--- config.mk ---
export PLATFORM = ihp-sg13g2
export DESIGN_NAME = vga_sync_decoder
export DESIGN_NICKNAME = d
export VERILOG_FILES = /design/src/rtl/vga_sync_decoder.sv
export SDC_FILE = /design/constraint.sdc
export NUM_CORES = 1
export LEC_CHECK = 0
export BUFFER_PORTS_ARGS = -buffer_cell sg13g2_buf_1
export CAP_MARGIN = 20
export CORE_ASPECT_RATIO = 1.5
export CORE_MARGIN = 20
export CORE_UTILIZATION = 64
export CTS_CLUSTER_DIAMETER = 120
export CTS_CLUSTER_SIZE = 6
export DETAILED_ROUTE_END_ITERATION = 6
export HOLD_SLACK_MARGIN = 0.06
export PLACE_DENSITY = 0.95
export SETUP_SLACK_MARGIN = 0.02
export SLEW_MARGIN = 10
export SYNTH_ARGS = -nofsm -noshare
export SYNTH_HDL_FRONTEND = slang
export SYNTH_SLANG_ARGS = --single-unit
--- constraint.sdc ---
create_clock -name clk_pix -period 4.9 [get_ports clk_pix]
set_clock_uncertainty 0.2 [all_clocks]
set_input_delay 0.49 -clock clk_pix [delete_from_list [all_inputs] [get_ports clk_pix]]
set_output_delay 0.49 -clock clk_pix [all_outputs]
set_load 0.05 [all_outputs]
--- src/rtl/vga_sync_decoder.sv ---
// vga_sync_decoder: receive-side timing checker for a 640x480 style stream.
// Registers the incoming hsync/vsync/de, measures line and frame lengths,
// locks after LOCK_FRAMES consecutive good frames and regenerates pixel
// coordinates for downstream logic.
// Optional build macro VGA_SYNC_DECODER_STATS_EN adds the measurement and
// error-count outputs h_meas_o, v_meas_o and err_cnt.
module vga_sync_decoder #(
   parameter int   H_ACTIVE    = 640,
   parameter int   H_TOTAL     = 800,
   parameter int   V_ACTIVE    = 480,
   parameter int   V_TOTAL     = 525,
   parameter logic SYNC_POL    = 1'b0,
   parameter int   LOCK_FRAMES = 2
) (
   input  logic        clk_pix,
   input  logic        rst_pix,
   input  logic        hsync,
   input  logic        vsync,
   input  logic        de,
   output logic        rx_de,
   output logic [15:0] rx_x,
   output logic [15:0] rx_y,
   output logic        rx_frame,
   output logic        locked,
   output logic        err
`ifdef VGA_SYNC_DECODER_STATS_EN
   ,
   output logic [15:0] h_meas_o,
   output logic [15:0] v_meas_o,
   output logic [15:0] err_cnt
`endif
);

   localparam logic [15:0] H_TOTAL_C  = 16'(H_TOTAL);
   localparam logic [15:0] H_LAST_C   = 16'(H_ACTIVE - 1);
   localparam logic [15:0] V_ACTIVE_C = 16'(V_ACTIVE);
   localparam logic [15:0] V_TOTAL_C  = 16'(V_TOTAL);
   localparam logic [3:0]  LOCK_C     = 4'(LOCK_FRAMES);

   typedef enum logic [1:0] {SEARCH, ALIGN, LOCKED} state_t;

   state_t      state, state_nx;
   logic [3:0]  good, good_nx, good_inc;
   logic        err_nx;

   logic        hsync_q, hsync_qq, vsync_q, vsync_qq, de_q, de_qq;
   logic        hs_edge, vs_edge, de_rise, de_fall;
   logic [15:0] h_cnt, v_cnt, h_new, v_new;
   logic        h_valid, line_bad;
   logic        h_bad, x_over, y_over, line_mis, frame_bad;

   function automatic logic [15:0] sat_inc(input logic [15:0] v);
      return (v == 16'hFFFF) ? v : v + 16'd1;
   endfunction

   // Input register plus one delayed copy; edges come from comparing the two
   always_ff @(posedge clk_pix) begin
      if (rst_pix) begin
         hsync_q  <= ~SYNC_POL;
         hsync_qq <= ~SYNC_POL;
         vsync_q  <= ~SYNC_POL;
         vsync_qq <= ~SYNC_POL;
         de_q     <= 1'b0;
         de_qq    <= 1'b0;
      end else begin
         hsync_q  <= hsync;
         hsync_qq <= hsync_q;
         vsync_q  <= vsync;
         vsync_qq <= vsync_q;
         de_q     <= de;
         de_qq    <= de_q;
      end
   end

   assign hs_edge  = (hsync_q == SYNC_POL) && (hsync_qq != SYNC_POL);
   assign vs_edge  = (vsync_q == SYNC_POL) && (vsync_qq != SYNC_POL);
   assign de_rise  = de_q & ~de_qq;
   assign de_fall  = ~de_q & de_qq;

   // Candidate measurements; the hsync edge of this cycle belongs to the
   // frame that is closing so the frame length is phase independent
   assign h_new    = sat_inc(h_cnt);
   assign v_new    = hs_edge ? sat_inc(v_cnt) : v_cnt;
   assign good_inc = good + 4'd1;

   assign h_bad     = hs_edge && h_valid && (h_new != H_TOTAL_C);
   assign x_over    = de_q && !de_rise && (rx_x >= H_LAST_C);
   assign y_over    = de_rise && !vs_edge && (rx_y >= V_ACTIVE_C);
   assign line_mis  = h_bad || x_over || y_over;
   assign frame_bad = line_bad || line_mis || (v_new != V_TOTAL_C);

   // Line/frame counters and the sticky per-frame line error flag
   always_ff @(posedge clk_pix) begin
      if (rst_pix) begin
         h_cnt    <= 16'd0;
         v_cnt    <= 16'd0;
         h_valid  <= 1'b0;
         line_bad <= 1'b0;
      end else begin
         h_cnt <= hs_edge ? 16'd0 : h_new;
         v_cnt <= vs_edge ? 16'd0 : v_new;
         if (hs_edge)
            h_valid <= 1'b1;
         if (vs_edge)
            line_bad <= 1'b0;
         else if (line_mis)
            line_bad <= 1'b1;
      end
   end

   // Regenerated coordinates and frame pulse, two clocks behind the inputs
   always_ff @(posedge clk_pix) begin
      if (rst_pix) begin
         rx_de    <= 1'b0;
         rx_x     <= 16'd0;
         rx_y     <= 16'd0;
         rx_frame <= 1'b0;
      end else begin
         rx_de    <= de_q;
         rx_frame <= vs_edge;
         if (de_rise)
            rx_x <= 16'd0;
         else if (de_q)
            rx_x <= sat_inc(rx_x);
         if (vs_edge)
            rx_y <= 16'd0;
         else if (de_fall)
            rx_y <= sat_inc(rx_y);
      end
   end

   // Lock state register, good-frame counter and registered error pulse
   always_ff @(posedge clk_pix) begin
      if (rst_pix) begin
         state <= SEARCH;
         good  <= 4'd0;
         err   <= 1'b0;
      end else begin
         state <= state_nx;
         good  <= good_nx;
         err   <= err_nx;
      end
   end

   // Lock decisions: frames are judged at vsync, lines as soon as they break
   always_comb begin
      state_nx = state;
      good_nx  = good;
      err_nx   = 1'b0;
      case (state)
         SEARCH: begin
            if (vs_edge) begin
               state_nx = ALIGN;
               good_nx  = 4'd0;
            end
         end
         ALIGN: begin
            if (vs_edge) begin
               if (!frame_bad) begin
                  good_nx = good_inc;
                  if (good_inc >= LOCK_C)
                     state_nx = LOCKED;
               end else begin
                  good_nx = 4'd0;
               end
            end
         end
         LOCKED: begin
            if (line_mis || (vs_edge && frame_bad)) begin
               err_nx   = 1'b1;
               state_nx = ALIGN;
               good_nx  = 4'd0;
            end
         end
         default: begin
            state_nx = SEARCH;
            good_nx  = 4'd0;
         end
      endcase
   end

   assign locked = (state == LOCKED);

`ifdef VGA_SYNC_DECODER_STATS_EN
   // Last captured line/frame lengths and a saturating error pulse count
   always_ff @(posedge clk_pix) begin
      if (rst_pix) begin
         h_meas_o <= 16'd0;
         v_meas_o <= 16'd0;
         err_cnt  <= 16'd0;
      end else begin
         if (hs_edge)
            h_meas_o <= h_new;
         if (vs_edge)
            v_meas_o <= v_new;
         if (err)
            err_cnt <= sat_inc(err_cnt);
      end
   end
`endif

endmodule

==> results of run 1 <==
## path summary, 6_finish.rpt
| path | to | slack (ns) | startpoint |
|---|---|---|---|
| setup / recovery | h_cnt[0] | 2.78 | h_cnt[0] |
| setup reg to reg | h_cnt[0] | 2.78 | h_cnt[0] |
| hold reg to reg | line_bad | 0.10 | line_bad |
| hold / removal | line_bad | 0.10 | line_bad |
## final cells by class
type,instances,area [µm²],share of cell area (%)
inverters,22,120,1.38
multi-input cells,326,3310,38.0
clock buffers,17,392,4.50
repair buffers,53,385,4.42
tie cells,80,581,6.67
flip-flops and latches,80,3920,45.0
## through the flow
| stage | total power [W] | cell area [µm²] | std cells | hold slack (ns) |
|---|---|---|---|---|
| 2_1_floorplan | 0.000928 | 8120 | 531 | 0.0707 |
| 3_5_place_dp | 0.000936 | 8320 | 561 | 0.0937 |
| 6_report | 0.00133 | 8710 | 578 | 0.102 |
| 4_1_cts | 0.00134 | 8710 | 578 | 0.0970 |
| 5_1_grt | 0.00137 | 8710 | 578 | 0.0721 |
| 3_3_place_gp | 0.000934 | 8320 | 561 | 0.0850 |
## per-layer routing
metal	vias to the layer above	global-route usage (%)	share of wire, %
Metal3	158	10.4	35
Metal2	1502	22.9	58
Metal4	7	0.324	6.3
Metal5	-	0	0.33
Metal1	1783	-	-
## worst min-delay path: cells and delay by family, from the launching register on
family,cells,cell delay [ns]
compound gates,1,0.05
buf+inv,1,0.04
flops,1,0.18
## registers in the layout, summed over array words and instances (netlist names), 2 cells and up
signal / count
v_cnt: 16
h_cnt: 16
good: 4
rx_y: 16
rx_x: 16
state: 2
## synthesized netlist by cell type (all sizes together), types with 8 or more instances
master  instances
dfrbpq         80
xnor2          21
xor2           19
nor2           67
nor3           24
inv            22
and2           13
nand3          21
nand4          16
nor2b          16
nor4           17
a21oi          35
nand2          24
o21ai          11
and4            8
buf            23
## power groups by stage
stage	clock [W]	combinational, W	sequential (W)
floorplan	0	0.0000259	0.000902
global placement	0	0.0000336	0.000901
detailed placement	0	0.0000344	0.000901
CTS	0.000413	0.0000345	0.000892
global route	0.000441	0.0000403	0.000892
finish	0.000405	0.0000358	0.000892
## cell families after synthesis
group | Yosys count | synth area share, %
simple gates | 229 | 27.9
flops | 80 | 51.9
compound gates | 56 | 8.00
buf+inv | 45 | 4.11
xor+xnor | 40 | 7.69
mux | 1 | 0.240
other cells | 1 | 0.0962
==> flow_metrics.env, run 1 <==
export IMPL_status="finished, violations left"
export IMPL_violations="fanout limit"
export IMPL_final_util_pct=76.7
export IMPL_cts_buffer_depth=2
export IMPL_final_cell_mix="dfrbpq_1, tiehi, nor2_1, buf_1, nand2_1"
export IMPL_pwr_share_seq_pct=66.9
export IMPL_rsz0062_at_grt="no"
export IMPL_end_kind="flop"
export IMPL_clk_latency_ns=0.34
export IMPL_hpwl_um=9590
export IMPL_place_ws_ns=2.80
export IMPL_setup_viol=0
export IMPL_maxSlewHeadroom_pct=86.7
export IMPL_drv_fanout=1
export IMPL_fp_dieH_um=173
export IMPL_die_w_um=129
export IMPL_antenna_found_initial=0
export IMPL_hold_path_class="reg -> reg"
export IMPL_initial_utilization_pct=66.5
export IMPL_p_int_w=0.00114
export IMPL_gp_congestion=0.510
export IMPL_combPwrFrac_pct=2.7
export IMPL_clkSinkCount=80
export IMPL_yosysWarnings=1
export IMPL_dr_wl_metal4_um=776
export IMPL_switchingPower_w=0.000189
export IMPL_first_pass_iters=4
export IMPL_cts_setup_buffers=0
export IMPL_grt_pass1_vias=3255
export IMPL_drc=0
export IMPL_port_buffers=40
export IMPL_cp_depth=8
export IMPL_area_delta_synth_final_pct=15.4
export IMPL_min_delay_path_depth=2
export IMPL_synth_top_area_share_pct=51.9
export IMPL_cp_arrival_ns=2.12
export IMPL_fmax_mhz=472
export IMPL_dieArea_um2=22300
export IMPL_cts_buffers=17
export IMPL_critPathKind="reg -> reg"
export IMPL_htreeDepth=4
export IMPL_nWellTaps=0
export IMPL_drv_cap=0
export IMPL_grt_pass1_wl_um=20300
export IMPL_antenna_cells=0
export IMPL_drt_wl_total_um=12400
export IMPL_hold_viol=0
export IMPL_critPathSlowestCell="nand4_1"
export IMPL_critPathRequiredTime_ns=4.90
export IMPL_vias_per_cell=5.97
export IMPL_irDropWorstVdd_mv=1.51
export IMPL_num_vias=3450
export IMPL_synth_area_leader_cell="dfrbpq_1"
export IMPL_grt_ovfl_total=0
export IMPL_cts_hold_buf=0
export IMPL_cp_max_fo=8
export IMPL_cp_cell_sequence="and4_1 > nand4_1 > nor3_2 > and2_2 > and2_2 > nand4_1 > buf_1 > a21oi_1"
export IMPL_wl_metal3_um=4340
export IMPL_synthesis_area_um2=7550
export IMPL_fin_crit_sh_pct=43.3
export IMPL_fin_tns_setup_ns=0
export IMPL_synthFlopType="dfrbpq_1"
export IMPL_leakagePower_nw=211
export IMPL_cp_top_family="simple AND/OR/NAND/NOR gates"
export IMPL_drt_iter0_drc=170
export IMPL_worst_pin_slew_ns=0.332
export IMPL_drtAntennaViolNets=0
export IMPL_clk_pin_slew_ns=0.03
export IMPL_drive_gt1_share_pct=6.06
export IMPL_netlist_instances=452
export IMPL_grt_max_degree=17
export IMPL_rr_worst_depth=8
export IMPL_synth_area_top_cells="dfrbpq_1, nor2_1, xnor2_1"
export IMPL_wl_metal2_um=7250
export IMPL_swShare_pct=14.2
export IMPL_crit_buf_inv=1
export IMPL_grt_usage_pct=8.10
export IMPL_placementRows=34
export IMPL_yosys_register_bits=80
export IMPL_layout_setup_ws_ns=2.78
export IMPL_syn_area_per_cell_um2=16.7
export IMPL_ios=41
export IMPL_power_density_nw_per_um2=153
export IMPL_max_stage_delay_ns=0.28
export IMPL_period_needed_ns=2.12
export IMPL_start_kind="flop"
export IMPL_nets=585
export IMPL_drv_slew=0
export IMPL_p_clk_share_pct=30.4
export IMPL_seq_area_frac_synth_pct=51.9
export IMPL_fillers=457
export IMPL_core_um2=11400
export IMPL_cts_resized=0
export IMPL_synth_distinct_cells=34
export IMPL_wl_per_cell_um=21.5
export IMPL_cts_tree="built"
export IMPL_cts_root_buf="buf_4"
No activity file was read; power rests on OpenSTA's default activity.
==> inputs of run 2 (changes only) <==
--- a/config.mk
+++ b/config.mk
@@ -9,12 +9,12 @@
 export CAP_MARGIN = 20
 export CORE_ASPECT_RATIO = 1.5
 export CORE_MARGIN = 20
-export CORE_UTILIZATION = 64
+export CORE_UTILIZATION = 59
 export CTS_CLUSTER_DIAMETER = 120
 export CTS_CLUSTER_SIZE = 6
 export DETAILED_ROUTE_END_ITERATION = 6
 export HOLD_SLACK_MARGIN = 0.06
-export PLACE_DENSITY = 0.95
+export PLACE_DENSITY = 0.9
 export SETUP_SLACK_MARGIN = 0.02
 export SLEW_MARGIN = 10
 export SYNTH_ARGS = -nofsm -noshare
==> constraint.sdc (replaced) <==
create_clock -name clk_pix -period 2.2 [get_ports clk_pix]
set_clock_uncertainty 0.2 [all_clocks]
set_input_delay 0.22 -clock clk_pix [delete_from_list [all_inputs] [get_ports clk_pix]]
set_output_delay 0.22 -clock clk_pix [all_outputs]
set_load 0.05 [all_outputs]
==> run 2 against run 1 <==
  * The flow still finishes with violations (fanout limit)
  * Critical path depth is the same
  * First-iteration DRC count is 35% higher
  * Worst hold slack worse by 0.0044 ns
  * Clock-buffer cell count stayed put
  * Routed wire length increased by 1.2%
  * Critical endpoint is now h_cnt[10]
  * Largest power group unchanged
  * Highest routed layer unchanged
==> flow_metrics.env, run 2 (synthesis gave the netlist of run 1 again) <==
export IMPL_status="finished, violations left"
export IMPL_violations="fanout limit"
export IMPL_cts_tree="built"
export IMPL_wl_per_cell_um=21.4
export IMPL_crit_buf_inv=1
export IMPL_num_vias=3386
export IMPL_leakagePower_nw=257
export IMPL_fin_crit_sh_pct=92.6
export IMPL_design_area_um2=8850
export IMPL_nWellTaps=0
export IMPL_dieArea_um2=23600
export IMPL_first_pass_iters=4
export IMPL_switchingPower_w=0.000430
export IMPL_start_kind="flop"
export IMPL_grt_max_degree=17
export IMPL_fmax_mhz=491
export IMPL_gp_congestion=0.507
export IMPL_grt_pass1_wl_um=20600
export IMPL_max_stage_delay_ns=0.34
export IMPL_critPathRequiredTime_ns=2.21
export IMPL_port_buffers=40
export IMPL_hold_path_class="reg -> reg"
export IMPL_drv_cap=0
export IMPL_area_delta_synth_final_pct=17.2
export IMPL_core_um2=12200
export IMPL_cts_root_buf="buf_4"
export IMPL_final_cell_mix="dfrbpq_1, tiehi, nor2_1, buf_1, nand2_1"
export IMPL_r2r_slack_ns=0.16
export IMPL_drc=0
export IMPL_drt_wl_total_um=12600
export IMPL_htreeDepth=4
export IMPL_cts_buffers=17
export IMPL_drive_gt1_share_pct=6.14
export IMPL_irDropWorstVdd_mv=3.39
export IMPL_cts_setup_buffers=0
export IMPL_clk_latency_ns=0.33
export IMPL_antenna_cells=0
export IMPL_nets=593
export IMPL_combPwrFrac_pct=3.0
export IMPL_grt_pass1_vias=3292
export IMPL_swShare_pct=14.4
export IMPL_cts_buffer_depth=2
export IMPL_cp_top_family="simple AND/OR/NAND/NOR gates"
export IMPL_critPathKind="reg -> reg"
export IMPL_drv_fanout=1
export IMPL_rr_worst_depth=8
export IMPL_ios=41
export IMPL_min_delay_path_depth=2
export IMPL_drtAntennaViolNets=0
export IMPL_hold_viol=0
export IMPL_p_int_w=0.00255
export IMPL_setup_viol=0
export IMPL_drt_iter0_drc=230
export IMPL_p_clk_share_pct=30.4
export IMPL_cp_max_fo=8
export IMPL_power_density_nw_per_um2=337
export IMPL_cp_depth=8
export IMPL_die_w_um=132
export IMPL_fin_tns_setup_ns=0
export IMPL_end_kind="flop"
export IMPL_antenna_found_initial=0
export IMPL_clk_pin_slew_ns=0.03
export IMPL_cp_cell_sequence="and4_1 > nand4_1 > nor3_2 > and2_2 > and2_2 > nand4_1 > buf_8 > a21oi_2"
export IMPL_cts_resized=0
export IMPL_rsz0062_at_grt="no"
export IMPL_maxSlewHeadroom_pct=85.5
export IMPL_pwr_share_seq_pct=66.6
export IMPL_place_area_um2=8340
export IMPL_fp_dieH_um=179
export IMPL_cp_arrival_ns=2.04
export IMPL_initial_utilization_pct=61.9
export IMPL_period_needed_ns=2.04
export IMPL_drv_slew=0
export IMPL_placementRows=35
export IMPL_clkSinkCount=80
export IMPL_hpwl_um=9330
export IMPL_critPathSlowestCell="nand4_1"
export IMPL_vias_per_cell=5.78
export IMPL_worst_pin_slew_ns=0.363
export IMPL_grt_ovfl_total=0
export IMPL_grt_usage_pct=7.77
[run 2: per-layer routing]
| metal | wire length (µm) | global-route usage (%) | part of all wire [%] | vias to the layer above |
|---|---|---|---|---|
| Metal1 | - | - | - | 1798 |
| Metal2 | 7250 | 22.9 | 58 | 1457 |
| Metal3 | 4480 | 9.86 | 36 | 126 |
| Metal4 | 764 | 0.162 | 6.1 | 5 |
| Metal5 | 66 | 0 | 0.53 | - |
[run 2: area by class of cell]
type / count / area, µm²
Clock buffer: 17 / 392
Fill cell: 530 / 3350
Inverter: 22 / 120
Multi-Input combinational cell: 326 / 3310
Sequential cell: 80 / 3920
Tie cell: 80 / 581
Timing Repair Buffer: 61 / 523
[run 2: worst min-delay path: stages, from the launching register on]
cell      delay [ns]
dfrbpq_1        0.19
a21oi_1         0.05
nor3_1          0.03
[run 2: what timing repair did]
action                                  4_1_cts  5_1_grt
hold endpoints to repair                      4        0
hold buffers                                  7        0
endpoints found under the setup margin        0        1
[run 2: path summary, 6_finish.rpt]
path	from	end
setup reg to reg	h_cnt[0]	h_cnt[10]
setup / recovery	h_cnt[0]	h_cnt[10]
hold / removal	v_cnt[9]	v_cnt[9]
hold reg to reg	v_cnt[9]	v_cnt[9]
[run 2: per-stage QoR]
step                setup slack (ns)  instances  total power [W]  hold slack, ns  utilization [%]
global route                  0.0255        586          0.00308           0.114             72.5
CTS                            0.146        586          0.00300          0.0999             72.5
floorplan                      0.484        531          0.00207          0.0707                -
finish                         0.163        586          0.00298          0.0977             72.5
detailed placement             0.169        562          0.00208          0.0908             68.4
global placement               0.260        562          0.00208          0.0857             68.4
[run 2: power groups by stage]
stage / registers, W / logic, W / clock network [W]
after global placement: 0.00201 / 0.0000751 / 0
after detailed placement: 0.00201 / 0.0000771 / 0
final: 0.00199 / 0.0000888 / 0.000907
after CTS: 0.00199 / 0.0000853 / 0.000931
after global routing: 0.00199 / 0.0000990 / 0.000990
after floorplan: 0.00201 / 0.0000575 / 0
==> inputs of run 3 (changes only) <==
--- a/config.mk
+++ b/config.mk
@@ -13,6 +13,7 @@
 export CTS_CLUSTER_DIAMETER = 120
 export CTS_CLUSTER_SIZE = 6
 export DETAILED_ROUTE_END_ITERATION = 6
+export GPL_TIMING_DRIVEN = 0
 export HOLD_SLACK_MARGIN = 0.06
 export PLACE_DENSITY = 0.9
 export SETUP_SLACK_MARGIN = 0.02
==> run 3 against run 2 <==
  * Critical endpoint is now good[2]
  * Routed wire length increased by 5.5%
  * Flip-flop and latch count unchanged
  * The run still ends with fanout limit unresolved
  * Total power about the same
  * Highest routed layer unchanged
  * Critical path type unchanged
==> flow_metrics.env, run 3 (synthesis gave the netlist of run 1 again) <==
export IMPL_cts_resized=0
export IMPL_rsz0062_at_grt="no"
export IMPL_fin_tns_setup_ns=0
export IMPL_critPathKind="reg -> reg"
export IMPL_ff_latch_area_um2=3920
export IMPL_period_needed_ns=1.95
export IMPL_path_common_cell="nand4_1"
export IMPL_setup_viol=0
export IMPL_first_pass_iters=4
export IMPL_area_delta_synth_final_pct=18.4
export IMPL_max_stage_delay_ns=0.25
export IMPL_grt_ovfl_total=0
export IMPL_grt_max_degree=17
export IMPL_clk_pin_slew_ns=0.03
export IMPL_critPathRequiredTime_ns=2.19
export IMPL_clk_latency_ns=0.33
export IMPL_fp_dieH_um=179
export IMPL_antenna_cells=0
export IMPL_end_kind="flop"
export IMPL_cts_tree="built"
export IMPL_p_clk_share_pct=30.4
export IMPL_port_buffers=39
export IMPL_initial_utilization_pct=61.9
export IMPL_hpwl_um=9790
export IMPL_p_int_w=0.00255
export IMPL_fillers=556
export IMPL_ios=41
export IMPL_grt_pass1_vias=3410
export IMPL_drt_iter0_drc=239
export IMPL_hold_viol=0
export IMPL_vias_per_cell=5.83
export IMPL_crit_buf_inv=1
export IMPL_hold_path_class="reg -> reg"
export IMPL_htreeDepth=4
export IMPL_drt_wl_total_um=13300
export IMPL_drv_cap=0
export IMPL_drive_gt1_share_pct=6.16
export IMPL_drc=0
export IMPL_grt_pass1_wl_um=21400
export IMPL_combPwrFrac_pct=3.1
export IMPL_critPathSlowestCell="nor4_1"
export IMPL_cp_max_fo=8
export IMPL_fmax_mhz=512
export IMPL_power_density_nw_per_um2=334
export IMPL_cts_buffers=17
export IMPL_status="finished, violations left"
export IMPL_violations="fanout limit"
export IMPL_final_util_pct=73.3
export IMPL_core_um2=12200
export IMPL_drtAntennaViolNets=0
export IMPL_gp_congestion=0.507
export IMPL_start_kind="flop"
export IMPL_die_w_um=132
export IMPL_drv_fanout=1
export IMPL_multi_input_area_um2=3310
export IMPL_num_vias=3504
export IMPL_maxSlewHeadroom_pct=85.8
export IMPL_wl_per_cell_um=22.1
export IMPL_cp_arrival_ns=1.95
export IMPL_cts_root_buf="buf_4"
export IMPL_grt_usage_pct=8.16
export IMPL_pwr_share_seq_pct=66.6
export IMPL_drv_slew=0
export IMPL_antenna_found_initial=0
export IMPL_switchingPower_w=0.000431
export IMPL_final_cell_mix="dfrbpq_1, tiehi, buf_1, nor2_1, nand2_1"
export IMPL_irDropWorstVdd_mv=3.36
export IMPL_leakagePower_nw=245
export IMPL_nets=608
export IMPL_nWellTaps=0
export IMPL_swShare_pct=14.4
export IMPL_cts_buffer_depth=2
export IMPL_cp_top_family="simple AND/OR/NAND/NOR gates"
export IMPL_worst_pin_slew_ns=0.355
export IMPL_cp_cell_sequence="nand4_1 > nor2_2 > buf_1 > nand4_1 > a21o_1 > nor4_1 > a22oi_1 > o21ai_1"
export IMPL_placementRows=35
export IMPL_clkSinkCount=80
export IMPL_dieArea_um2=23600
export IMPL_fin_crit_sh_pct=88.8
[run 3: cell types whose count changed in the layout (fill, tap and decap cells not counted)]
| cell | before | now |
|---|---|---|
| buf_1 | 53 | 70 |
| buf_4 | 1 | 2 |
| dlygate4sd3_1 | 7 | 4 |
[run 3: routing by layer]
metal | vias up | track usage, % | routed length, µm
Metal4 | 2 | 0.426 | 671
Metal2 | 1555 | 24.6 | 7950
Metal3 | 110 | 9.74 | 4610
Metal1 | 1837 | - | -
Metal5 | - | 0 | 19
[run 3: power groups by stage]
stage | Sequential [W] | Combinational [W] | Clock [W]
final | 0.00199 | 0.0000919 | 0.000906
after global routing | 0.00199 | 0.000101 | 0.000979
after CTS | 0.00199 | 0.0000883 | 0.000919
after detailed placement | 0.00201 | 0.0000835 | 0
after global placement | 0.00200 | 0.0000775 | 0
after floorplan | 0.00201 | 0.0000575 | 0
[run 3: final cells by class]
cell class,count,area share (%)
Multi-Input combinational cell,326,37.1
Clock buffer,17,4.39
Inverter,22,1.34
Buffer,23,2.13
Tie cell,80,6.50
Timing Repair Buffer,53,4.71
Sequential cell,80,43.9
[run 3: stage by stage]
step / instance area, µm² / cells / hold slack (ns) / power [W] / setup slack [ns]
2_1_floorplan: 8120 / 531 / 0.0707 / 0.00207 / 0.484
3_3_place_gp: 8400 / 570 / 0.0864 / 0.00208 / 0.325
3_5_place_dp: 8470 / 579 / 0.0903 / 0.00209 / 0.121
4_1_cts: 8930 / 600 / 0.100 / 0.00299 / 0.102
5_1_grt: 8930 / 601 / 0.118 / 0.00307 / 0.0774
6_report: 8930 / 601 / 0.0979 / 0.00298 / 0.246
[run 3: final timing paths]
check | startpoint | slack, ns | to | cells past startpoint
worst max-delay path | v_cnt[3] | 0.25 | good[2] | 8
worst min register to register | line_bad | 0.1 | line_bad | 2
worst min-delay path | line_bad | 0.1 | line_bad | 2
worst max register to register | v_cnt[3] | 0.25 | good[2] | 8
[run 3: worst min-delay path, cell delays in order, from the launching register on]
cell	delay, ns
dfrbpq_1	0.18
inv_1	0.03
a21oi_1	0.05
[run 3: repair_timing]
item / CTS / global route
hold endpoints to repair: 9 / 0
hold buffers: 4 / 0
setup buffers: 0 / 1
endpoints found under the setup margin: 0 / 8
